--- src/rtl/core_pkg.sv ---
// Shared types and constants for the SHA-256 core input streamer:
// FSM state encoding, padding words, block geometry and the latched job record.
package core_pkg;

   typedef enum logic [1:0] {
      IDLE   = 2'd0,
      STREAM = 2'd1,
      DONE   = 2'd2
   } stream_state_t;

   // First padding word (the single '1' bit after the 640-bit message).
   localparam logic [31:0] PAD_WORD   = 32'h8000_0000;
   // Message length in bits, placed in the last word of the block.
   localparam logic [31:0] LEN_WORD   = 32'h0000_0280;
   localparam int          NUM_WORDS  = 16;
   localparam int          WORD_IDX_W = $clog2(NUM_WORDS);

   // Header-chunk fields captured when a job is accepted.
   typedef struct packed {
      logic [31:0] merkle_tail;
      logic [31:0] timestamp;
      logic [31:0] nbits;
   } job_t;

endpackage

--- src/rtl/core_input_streamer_block_word_mux.sv ---
// block_word_mux: selects the 32-bit message word for a given word index
// from the latched job, the current nonce and the fixed padding words.
module block_word_mux
   import core_pkg::*;
#(
   parameter int          NONCE_W   = 32,
   parameter logic [31:0] LAST_WORD = core_pkg::LEN_WORD
) (
   input  logic [WORD_IDX_W-1:0] word_idx,
   input  job_t                  job,
   input  logic [NONCE_W-1:0]    nonce,
   output logic [31:0]           w
);

   // Word layout of one padded block; every unlisted index is zero padding.
   always_comb begin
      // NOTE: every always_comb output gets a default first so no path leaves it unassigned and no latch is inferred.
      w = '0;
      case (word_idx)
         4'd0:    w = job.merkle_tail;
         4'd1:    w = job.timestamp;
         4'd2:    w = job.nbits;
         4'd3:    w = 32'(nonce);
         4'd4:    w = PAD_WORD;
         4'd15:   w = LAST_WORD;
         default: w = '0;
      endcase
   end

endmodule

--- src/rtl/core_input_streamer.sv ---
// core_input_streamer: accepts one mining job and streams one padded 512-bit
// block per nonce to the SHA-256 core, one word per accepted cycle.
// Optional feature: define STREAM_ABORT_EN to add the 'abort' input, which
// drops the block in flight and ends the job through DONE.
module core_input_streamer #(
   parameter int          NONCE_W  = 32,
   parameter logic [31:0] LEN_WORD = core_pkg::LEN_WORD
) (
   input  logic               clk,
   input  logic               rst,
   input  logic               job_valid,
   output logic               job_ready,
   input  logic [31:0]        merkle_tail,
   input  logic [31:0]        timestamp,
   input  logic [31:0]        nbits,
   input  logic [NONCE_W-1:0] nonce_start,
   input  logic [NONCE_W-1:0] nonce_count,
   input  logic               core_ready,
`ifdef STREAM_ABORT_EN
   input  logic               abort,
`endif
   output logic               valid,
   output logic               newblock,
   output logic [31:0]        w,
   output logic [NONCE_W-1:0] cur_nonce,
   output logic               done
);

   import core_pkg::*;

   stream_state_t           state, state_n;
   logic [WORD_IDX_W-1:0]   word_idx, word_idx_n;
   logic [NONCE_W-1:0]      nonce, nonce_n;
   logic [NONCE_W-1:0]      remaining, remaining_n;
   job_t                    job, job_n;
   logic [31:0]             w_n;
   logic                    abort_req;

`ifdef STREAM_ABORT_EN
   assign abort_req = abort;
`else
   assign abort_req = 1'b0;
`endif

   // Word for the next cycle, chosen from the next-state index, job and nonce.
   block_word_mux #(
      .NONCE_W   (NONCE_W),
      .LAST_WORD (LEN_WORD)
   ) u_word_mux (
      .word_idx (word_idx_n),
      .job      (job_n),
      .nonce    (nonce_n),
      .w        (w_n)
   );

   // Next-state logic: job acceptance, word/nonce stepping and job completion.
   always_comb begin
      state_n     = state;
      word_idx_n  = word_idx;
      nonce_n     = nonce;
      remaining_n = remaining;
      job_n       = job;
      unique case (state)
         IDLE: begin
            if (job_valid && job_ready) begin
               job_n = '{merkle_tail: merkle_tail, timestamp: timestamp, nbits: nbits};
               if (nonce_count != '0) begin
                  word_idx_n  = '0;
                  nonce_n     = nonce_start;
                  remaining_n = nonce_count;
                  state_n     = STREAM;
               end else begin
                  state_n = DONE;
               end
            end
         end
         STREAM: begin
            // valid is high throughout STREAM, so core_ready alone marks acceptance.
            if (abort_req) begin
               state_n = DONE;
            end else if (core_ready) begin
               if (word_idx == WORD_IDX_W'(NUM_WORDS - 1)) begin
                  word_idx_n  = '0;
                  nonce_n     = nonce + NONCE_W'(1);
                  remaining_n = remaining - NONCE_W'(1);
                  if (remaining == NONCE_W'(1)) begin
                     state_n = DONE;
                  end
               end else begin
                  word_idx_n = word_idx + WORD_IDX_W'(1);
               end
            end
         end
         DONE:    state_n = IDLE;
         default: state_n = IDLE;
      endcase
   end

   // State and registered outputs, all derived from the next-state values so every output is a flop.
   always_ff @(posedge clk) begin
      // NOTE: sequential state uses non-blocking assignments so all flops update together from pre-edge values.
      if (rst) begin
         // NOTE: the job record is reset alongside the control state so nothing stale can reach w after reset.
         state     <= IDLE;
         word_idx  <= '0;
         nonce     <= '0;
         remaining <= '0;
         job       <= '0;
         valid     <= 1'b0;
         newblock  <= 1'b0;
         w         <= '0;
         cur_nonce <= '0;
         done      <= 1'b0;
         job_ready <= 1'b1;
      end else begin
         state     <= state_n;
         word_idx  <= word_idx_n;
         nonce     <= nonce_n;
         remaining <= remaining_n;
         job       <= job_n;
         valid     <= (state_n == STREAM);
         newblock  <= (state_n == STREAM) && (word_idx_n == '0);
         w         <= (state_n == STREAM) ? w_n : '0;
         cur_nonce <= nonce_n;
         done      <= (state_n == DONE);
         job_ready <= (state_n == IDLE);
      end
   end

endmodule

--- config.mk ---
export PLATFORM = asap7
export DESIGN_NAME = core_input_streamer
export DESIGN_NICKNAME = d
export VERILOG_FILES = /design/src/rtl/core_pkg.sv /design/src/rtl/core_input_streamer_block_word_mux.sv /design/src/rtl/core_input_streamer.sv
export SDC_FILE = /design/constraint.sdc
export NUM_CORES = 1
export LEC_CHECK = 0
export ABC_AREA = 0
export BUFFER_PORTS_ARGS = -buffer_cell BUFx4_ASAP7_75t_R
export CAP_MARGIN = 40
export CORE_MARGIN = 1
export CORE_UTILIZATION = 57
export CORNER = WC
export DETAILED_ROUTE_END_ITERATION = 10
export GPL_ROUTABILITY_DRIVEN = 0
export PLACE_DENSITY_LB_ADDON = 0.12
export SLEW_MARGIN = 0
export SYNTH_ARGS = -nofsm -noshare
export SYNTH_HDL_FRONTEND = slang
export SYNTH_SLANG_ARGS = --single-unit
--- constraint.sdc ---
# times in ps, capacitances in fF
create_clock -name clk -period 593 [get_ports clk]
set_clock_uncertainty 10 [all_clocks]
set_input_delay 29.65 -clock clk [delete_from_list [all_inputs] [get_ports clk]]
set_output_delay 29.65 -clock clk [all_outputs]
set_load 5 [all_outputs]
Word-level counts from Yosys, hierarchy flattened
Index checks and enable logic that the tools add are counted.
{ "totals": {"regBits": 202, "word_cells": 63, "in_bits": 164} }
{ "classes": {"reduce_logical": 9, "n_mux": 24, "eq_ne": 14, "n_bitwise": 1, "addsub": 3} }
{ "ops": {"columns": ["op", "count"], "rows": [
  ["$mux W32", 8],
  ["$mux W96", 2],
  ["$pmux W32 S6", 1],
  ["$pmux W32 S2", 2],
  ["$add A32 B1 Y32 const B", 1],
  ["$eq A32 B1 Y1 const B", 1],
  ["$reduce_bool A32 Y1", 1],
  ["$sub A32 B1 Y32 const B", 1],
  ["$mux W4", 4],
  ["$mux W2", 5],
  ["$eq A4 B2 Y1 const B", 2],
  ["$eq A4 B4 Y1 const B", 2],
  ["$ne A2 B2 Y1 const B", 4],
  ["$pmux W4 S2", 1],
  ["$reduce_and A5 Y1", 1],
  ["$add A4 B1 Y4 const B", 1],
  ["$eq A2 B1 Y1 const B", 2],
  ["$eq A4 B1 Y1 const B", 1],
  ["$eq A4 B3 Y1 const B", 1],
  ["$logic_not A2 Y1", 2],
  ["$logic_not A4 Y1", 1],
  ["$pmux W2 S2", 1],
  ["$eq A2 B2 Y1 const B", 1],
  ["$logic_and A1 B1 Y1", 2],
  ["3 further kinds", 3]
]} }

Depth between registers and ports, before layout
Gate-level depths: netlist (run 1).
{ "logic_depth": {"ltp_word": 8, "mapped_depth": 11} }

By module
From an unflattened synthesis (run 1), not the netlist that was laid out.
{ "unflattened": {"cells_unflattened": 1302, "area_unflattened_um2": 160.074} }
{ "by_module_without_submodules": {"columns": ["mod", "cells_per_inst", "area_each_um2", "instances", "seq_area_each_um2"], "rows": [
  ["core_input_streamer", 1176, 145.610, 1, 58.320],
  ["block_word_mux", 126, 14.463, 1, 0.000]
]} }

Worst setup path before layout (run 1)
Ideal clock, no wire load.
{ "synth_path": {"path_kind": "register to register", "from": "reg, netlist name done", "to": "reg w[28]", "arrival_time_ps": 516.4, "n_path_buf": 3, "synth_period_minus_slack_ps": 535.6, "stages_incl_launch_ff": 11, "path_slack_ps": 57.4, "cell_sequence": "DFFHQNx1 BUFx6f INVx4 OR5x1 AO22x2 AO32x1 BUFx6f BUFx6f OA211x2 AO221x1 OA21x2"} }
{ "synth_rtl": {"columns": ["element", "line", "rtl"], "rows": [
  ["end signal: assignment", "core_input_streamer.sv:123", "w <= (state_n == STREAM) ? w_n : '0;"],
  ["end: declaration", "core_input_streamer.sv:24", "output logic [31:0] w,"]
]} }

==> results of run 1 <==
==> sequential cells by signal (all words and copies together), names as in the netlist <==
register and flops:
remaining 32, job_ready 1, word_idx 4, newblock 1
w 32, job 96, done 1, state 1
nonce 32
==> report_power, final <==
part | switching (mW) | leakage, nW | internal [mW]
clock network | 0.146 | 112 | 0.116
logic | 0.129 | 2130 | 0.146
registers | 0.0170 | 544 | 0.352
==> final timing paths <==
kind / startpoint / end / slack, ps / cells past startpoint
setup / recovery: done$_SDFF_PP0_ / w[28]$_SDFF_PP0_ / 6 / 7
setup reg to reg: done$_SDFF_PP0_ / w[28]$_SDFF_PP0_ / 6 / 7
hold reg to reg: remaining[7]$_SDFFE_PP0P_ / remaining[7]$_SDFFE_PP0P_ / 80 / 1
hold / removal: nonce_start[4] / nonce[4]$_SDFF_PP0_ / 2 / 5
==> tightest hold or removal path: stages <==
cell and delay (ps):
BUFx2 21, BUFx4 31, OR3x1 27, NAND3x1 16, INVx1 11
==> Yosys cell counts (16+ instances only) <==
| cell | n | share of area |
|---|---|---|
| AND2x2 | 109 | 0.058 |
| AND3x1 | 36 | 0.019 |
| AND4x1 | 16 | 0.0099 |
| AO21x1 | 67 | 0.036 |
| AO221x1 | 36 | 0.032 |
| AOI21x1 | 21 | 0.015 |
| BUFx2 | 124 | 0.055 |
| DFFHQNx1 | 200 | 0.35 |
| INVx1 | 103 | 0.027 |
| NAND2x1 | 119 | 0.063 |
| NOR2x1 | 51 | 0.027 |
| OA211x2 | 78 | 0.055 |
| OA21x2 | 149 | 0.092 |
| OAI21x1 | 17 | 0.012 |
| OR2x2 | 19 | 0.010 |
| OR3x1 | 25 | 0.013 |
| OR4x1 | 36 | 0.022 |
==> per-layer routing <==
layer	vias up	routed length (µm)
M1	5627	-
M2	7912	1590
M3	1305	2270
M4	182	589
M5	0	197
M6	0	0
M7	-	0
==> timing repair <==
| action | in CTS | in global routing |
|---|---|---|
| endpoints found under the hold margin | 167 | 13 |
| setup buffers | 0 | 0 |
| gates resized for setup | 0 | 1 |
| hold buffers | 301 | 13 |
| endpoints found under the setup margin | 0 | 2 |
==> layout by cell type, fill, tap and decap left out, types with 15 or more instances in the layout <==
cell / instances
BUFx2: 346
BUFx4: 232
DFFHQNx1: 200
OA21x2: 149
NAND2x1: 119
AND2x2: 109
INVx1: 102
OA211x2: 78
AO21x1: 67
NOR2x1: 51
OR4x1: 36
AND3x1: 36
AO221x1: 36
OR3x1: 25
AOI21x1: 21
OR2x2: 19
OAI21x1: 17
AND4x1: 16
BUFx10: 16
AND5x1: 15
AO32x1: 15
==> kinds of logic (layout without fill, tap and decap cells) <==
family          after synthesis  count (layout)  synth area share
compound gates              428             428             0.298
xor+xnor                      3               3           0.00291
buf+inv                     240             734            0.0902
flops                       200             200             0.353
simple gates                453             453             0.256
==> area by class of cell <==
type | instances | area [µm²] | area share
Multi-Input combinational cell | 884 | 91.9 | 0.422
Inverter | 104 | 4.64 | 0.0213
Clock buffer | 18 | 3.48 | 0.0160
Timing Repair Buffer | 598 | 51.5 | 0.236
Clock inverter | 14 | 4.46 | 0.0205
Sequential cell | 200 | 58.3 | 0.268
Tap cell | 124 | 3.62 | 0.0166
==> metrics by stage <==
| stage | cells | utilization | area (µm²) |
|---|---|---|---|
| after floorplan | 1324 | - | 165 |
| after global placement | 1596 | 0.659 | 187 |
| after detailed placement | 1596 | 0.659 | 187 |
| after CTS | 1929 | 0.764 | 217 |
| after global routing | 1942 | 0.768 | 218 |
| final | 1942 | 0.768 | 218 |
==> metrics.yaml, run 1 <==
grt_pass1_vias: 13600
place_hpwl_um: 3240
rsz0062_at_grt: "false"
synth_area_um2: 165
syn_to_final_growth_pct: 32.0
path_clk_slew_ps: 29
finalWorstSetupSlack_ps: 5.91
grt_max_degree: 93
pre_cts_slack_ps: 20.0
synth_seq_cells: 200
wl_per_cell_um: 2.39
yosysSeqAreaShare: 0.353
use_m4: 0.0332
leakage_nw: 2790
port-buffer-count: 231
worstPathRequired_ps: 702
cts_tree: "built"
pin_count: 232
clockBufferDepth: 2
clk_latency_ps: 132
crit_chain: "BUFx2 -> NAND2x1 -> OR5x1 -> OR3x1 -> OA211x2 -> AO221x1 -> OA21x2"
yosysUniqueCellTypes: 42
setup_tns_ps: 0
n_antenna_cell: 0
synthArstFlopShare: 0
cts_buffers: 17
use_m2: 0.349
layout-drive-gt1-share: 0.553
syn_area_per_cell_um2: 0.125
vdd_drop_max_uv: 2300
cp_slowest_cell: "DFFHQNx1"
hp-class: "input port to register"
synth_nets: 1488
synth_flop_cell: "DFFHQNx1"
coreArea_um2: 284
fin_total_pwr_mw: 0.908
drc: 0
hold_violations: 0
startpoint_type: "register"
grt_overflow: 0
die_w_um: 19.0
postSynthCellCount: 1324
worstSetupPathType: "register to register"
initial_core_util: 0.582
yosys_warnings: 1
grt.busiest_layer: "M2"
dr.pass1.iters: 5
routed_wl_um: 4650
crit_buf_inv: 1
grt_pass1_wl_um: 7010
slew_viol_final: 0
worst_path_dominant_cell_family: "simple AND/OR/NAND/NOR gates"
dieArea_um2: 362
row_count: 62
initialDrtViolationCount: 421
grtUsageTotal: 0.152
slowest_delay_ps: 115
whs_ps: 1.70
use_m3: 0.312
cts_root_buffer: "BUFx4"
setup_violations: 0
htreeDepth: 4
fmax_ghz: 1.70
fillers: 1303
finalNetCount: 1969
vias_per_cell: 7.74
cts_num_sinks: 200
ant_nets: 0
cp.arrival_ps: 697
crit_path_end_kind: "register"
period_share: 0.990
power_density_mw_per_mm2: 4170
worst_slew_pin_slew_ps: 181
slew_headroom: 0.433
num_vias: 15000
die_y_um: 19.0
drv_cap: 0
outcome: "complete, no violations"
final.min_clock_period_ps: 587
worstPathMaxFanout: 21
Note: power is estimated with default switching activity, not from simulation.
==> inputs of run 2 (changes only) <==
- CORE_UTILIZATION: 57 -> 35
==> metrics.yaml, run 2 (same netlist as run 1, synthesis figures left out) <==
outcome: "complete, no violations"
drc: 0
num_vias: 14400
hp-class: "input port to register"
wl_m4_um: 407
whs_endpoint: "nonce[19]$_SDFF_PP0_"
p_switching_mw: 0.299
setup_tns_ps: 0
cts_buffers: 17
r2r_setup_slack_ps: 16
routed_wl_um: 5130
p_clk_frac: 0.345
htreeDepth: 4
pin_count: 232
path_clk_slew_ps: 23
ant_nets: 0
layout-drive-gt1-share: 0.547
grt_pass1_wl_um: 7520
row_count: 80
finalWorstSetupSlack_ps: 16.3
slowest_delay_ps: 120
fmax_ghz: 1.73
grt_max_degree: 62
initialDrtViolationCount: 316
power_density_mw_per_mm2: 4480
worst_slew_pin_slew_ps: 237
cts_setup_buffers: 0
dp.cells: 1648
whs_path_depth: 5
worstSetupPathType: "register to register"
syn_to_final_growth_pct: 32.6
rsz0062_at_grt: "false"
wl_per_cell_um: 2.63
ff2ff_path_depth: 8
crit_path_end_kind: "register"
cts_root_buffer: "BUFx8"
worstPathMaxFanout: 29
r2r_start: "done$_SDFF_PP0_"
layout_common_cells: "BUFx2, BUFx4, DFFHQNx1"
pre_cts_slack_ps: 10.7
clk_latency_ps: 123
grt_overflow: 0
setup_violations: 0
p_comb_frac: 0.277
seq_power_share: 0.378
final.min_clock_period_ps: 577
die_y_um: 23.7
n_antenna_cell: 0
worstPathRequired_ps: 693
die_w_um: 23.7
fillers: 2436
dr.pass1.iters: 4
vias_per_cell: 7.37
worst_path_dominant_cell_family: "compound AO/OA/AOI/OAI gates"
cp_slowest_cell: "DFFHQNx1"
crit_chain: "INVx4 -> OR5x1 -> AO22x2 -> AO32x1 -> BUFx5 -> OA211x2 -> AO221x1 -> OA21x2"
final_cells: 1951
p_int_mw: 0.679
crit_buf_inv: 2
port-buffer-count: 231
clockBufferDepth: 2
leakage_nw: 2830
post-route-util: 0.468
coreArea_um2: 468
drv_cap: 0
vdd_drop_max_uv: 3060
wl_m3_um: 2500
ff_latch_area_um2: 58.3
wirelength_m2_um: 2020
largest_reg_flops: 96
reg2reg_to: "w[25]$_SDFF_PP0_"
top_register: "job"
dieArea_um2: 563
finalNetCount: 1942
place_hpwl_um: 3860
cts_num_sinks: 200
slew_headroom: 0.261
switching_share: 0.305
initial_core_util: 0.353
multiInputGateArea_um2: 92.0
grt_pass1_vias: 13100
startpoint_type: "register"
hold_violations: 0
final_common_cell: "BUFx2"
slew_viol_final: 0
period_share: 0.973
cp.arrival_ps: 676
cts_tree: "built"
worstHoldStart: "nonce_start[19]"
grtUsageTotal: 0.109
-- run 2: changes by cell type in the layout (fill, tap and decap cells not counted), moves of 3 or more --
| cell | change |
|---|---|
| BUFx10 | -16 |
| BUFx16f | +16 |
| BUFx2 | -33 |
| BUFx3 | +5 |
| CKINVDCx10 | +3 |
| INVx6 | +4 |
-- run 2: metal layers --
layer  vias to the layer above  global-route usage  part of all wire
M1                        5573                   -                 -
M5                           0              0.0342             0.038
M3                         804               0.221              0.49
M4                         163              0.0298             0.079
M6                           0                   0                 0
M7                           -                   0                 0
M2                        7847               0.247              0.39
-- run 2: per-stage QoR --
stage / area (µm²) / total power [mW] / hold WS (ps)
4_1_cts: 218 / 0.985 / 0.0393
3_3_place_gp: 189 / 0.628 / 76.3
3_5_place_dp: 189 / 0.628 / 76.0
5_1_grt: 219 / 1.01 / 0.233
6_report: 219 / 0.981 / 4.78
2_1_floorplan: 165 / 0.567 / 38.9
-- run 2: timing repair --
| item | CTS | global route |
|---|---|---|
| hold endpoints to repair | 155 | 15 |
| gates resized for setup | 0 | 2 |
| hold buffers | 256 | 15 |
| endpoints found under the setup margin | 0 | 28 |
-- run 2: worst max-delay path by stage --
| stage | start | end | cells past startpoint |
|---|---|---|---|
| 2_1_floorplan | done$_SDFF_PP0_ | w[28]$_SDFF_PP0_ | 10 |
| 3_3_place_gp | state[0]$_SDFF_PP0_ | w[18]$_SDFF_PP0_ | 8 |
| 3_5_place_dp | nonce_count[29] | w[4]$_SDFF_PP0_ | 9 |
| 4_1_cts | state[0]$_SDFF_PP0_ | w[5]$_SDFF_PP0_ | 8 |
| 5_1_grt | done$_SDFF_PP0_ | w[25]$_SDFF_PP0_ | 8 |
| 6_report | done$_SDFF_PP0_ | w[25]$_SDFF_PP0_ | 8 |
-- run 2: power groups by stage --
stage | logic, mW | clock network (mW) | registers, mW
2_1_floorplan | 0.189 | 0 | 0.378
3_3_place_gp | 0.247 | 0 | 0.381
3_5_place_dp | 0.248 | 0 | 0.381
4_1_cts | 0.271 | 0.343 | 0.371
5_1_grt | 0.284 | 0.354 | 0.372
6_report | 0.272 | 0.339 | 0.371
-- run 2: worst reg2reg max path, stage delays in order, from the launching register on --
cell      delay, ps
DFFHQNx1        120
INVx4            37
OR5x1            74
AO22x2           52
AO32x1           50
BUFx5            55
OA211x2          74
AO221x1          54
OA21x2           40
-- run 2: final cells by class --
type                    instances  share of cell area
multi-input cells             884               0.420
flip-flops and latches        200               0.266
clock buffers                  18              0.0262
well taps                     160              0.0213
clock inverters                14              0.0177
repair buffers                571               0.227
inverters                     104              0.0212
==> inputs of run 3 (changes only) <==
==> constraint.sdc (replaced) <==
# times in ps, capacitances in fF
create_clock -name clk -period 593 [get_ports clk]
set_clock_uncertainty 10 [all_clocks]
set_input_delay 59.3 -clock clk [delete_from_list [all_inputs] [get_ports clk]]
set_output_delay 59.3 -clock clk [all_outputs]
set_load 5 [all_outputs]
==> metrics.yaml, run 3 (same netlist as run 1, synthesis figures left out) <==
finalNetCount: 1725
worstSetupPathType: "register to register"
die_y_um: 23.7
crit_chain: "BUFx2 -> AND3x1 -> AND2x2 -> AO21x2 -> NOR2x2 -> BUFx6f -> OA211x2 -> OA21x2"
power_density_mw_per_mm2: 4670
largest_reg_flops: 96
port-buffer-count: 231
initialDrtViolationCount: 350
final.min_clock_period_ps: 578
r2r_setup_slack_ps: 15
hp-class: "input port to register"
outcome: "complete, no violations"
final_common_cell: "BUFx4"
grt_pass1_wl_um: 7230
cts_tree: "built"
layout-drive-gt1-share: 0.482
vdd_drop_max_uv: 2860
worstPathRequired_ps: 689
wl_m3_um: 2460
layout_common_cells: "BUFx4, DFFHQNx1, OA21x2"
grt_max_degree: 58
clockBufferDepth: 2
crit_buf_inv: 2
rsz0062_at_grt: "false"
worstPathMaxFanout: 21
clk_latency_ps: 117
grtUsageTotal: 0.105
initial_core_util: 0.353
top_register: "job"
crit_path_end_kind: "register"
dr.pass1.iters: 4
cp_slowest_cell: "DFFHQNx1"
setup_violations: 0
finalWorstSetupSlack_ps: 15.2
startpoint_type: "register"
multiInputGateArea_um2: 91.9
cts_buffers: 17
syn_to_final_growth_pct: 21.9
drc: 0
cts_num_sinks: 200
hold_violations: 0
coreArea_um2: 468
fillers: 2422
wl_m4_um: 378
num_vias: 13400
worst_path_dominant_cell_family: "simple AND/OR/NAND/NOR gates"
leakage_nw: 2620
grt_pass1_vias: 12100
cp.arrival_ps: 674
die_w_um: 23.7
place_hpwl_um: 3910
fin_total_pwr_mw: 0.940
vias_per_cell: 7.75
ff_latch_area_um2: 58.3
path_clk_slew_ps: 22
n_antenna_cell: 0
htreeDepth: 4
cts_root_buffer: "BUFx8"
setup_tns_ps: 0
grt_overflow: 0
fmax_ghz: 1.73
routed_wl_um: 5030
drv_cap: 0
slew_viol_final: 0
wirelength_m2_um: 2010
ant_nets: 0
top_layer_used: "M5"
row_count: 80
period_share: 0.974
wl_per_cell_um: 2.90
pin_count: 232
worst_slew_pin_slew_ps: 195
slew_headroom: 0.390
slowest_delay_ps: 111
pre_cts_slack_ps: 7.55
dieArea_um2: 563
run 3: changes by cell type in the layout (fill, tap and decap cells not counted), sizes merged:
cell,previous run,this run
BUF,589,374
CKINVDC,10,3
INV,108,110
run 3: final timing paths:
| check | start | end | depth (start not counted) |
|---|---|---|---|
| worst max-delay path | done$_SDFF_PP0_ | w[15]$_SDFF_PP0_ | 8 |
| worst min-delay path | nonce_count[19] | remaining[19]$_SDFFE_PP0P_ | 4 |
| worst max register to register | done$_SDFF_PP0_ | w[15]$_SDFF_PP0_ | 8 |
| worst min register to register | job[49]$_SDFF_PP0_ | job[49]$_SDFF_PP0_ | 2 |
run 3: final cells by class:
cell class / count / area share
Multi-Input combinational cell: 884 / 0.456
Sequential cell: 200 / 0.290
Inverter: 104 / 0.0230
Clock inverter: 9 / 0.00768
Tap cell: 160 / 0.0232
Clock buffer: 20 / 0.0297
Timing Repair Buffer: 354 / 0.170
run 3: stage by stage:
stage,cells,instance area [µm²],utilization,hold slack [ps]
after floorplan,1324,165,-,68.5
after global placement,1661,191,0.408,77.4
after detailed placement,1661,191,0.408,77.3
after CTS,1731,201,0.430,1.40
after global routing,1731,201,0.430,2.01
final,1731,201,0.430,6.75
run 3: timing repair:
| action | CTS | global route |
|---|---|---|
| gates resized for setup | 0 | 1 |
| setup endpoints to repair | 0 | 3 |
| hold buffers | 41 | 0 |
| hold endpoints to repair | 49 | 0 |
| setup buffers | 0 | 0 |
run 3: power breakdown:
group	leakage, nW	internal [mW]	total [mW]	switching (mW)
sequential	544	0.354	0.371	0.0168
combinational	1930	0.131	0.257	0.125
clock	148	0.177	0.312	0.134
total	2620	0.662	0.940	0.276
run 3: worst register-to-register path: stages, from the launching register on:
cell      delay (ps)
DFFHQNx1         111
BUFx2            100
AND3x1            99
AND2x2            44
AO21x2            41
NOR2x2            33
BUFx6f            37
OA211x2           57
OA21x2            37
run 3: metal layers:
metal | up-vias | track usage
M5 | 0 | 0.0284
M7 | - | 0
M4 | 153 | 0.0271
M1 | 5136 | -
M3 | 764 | 0.217
M6 | 0 | 0
M2 | 7370 | 0.240
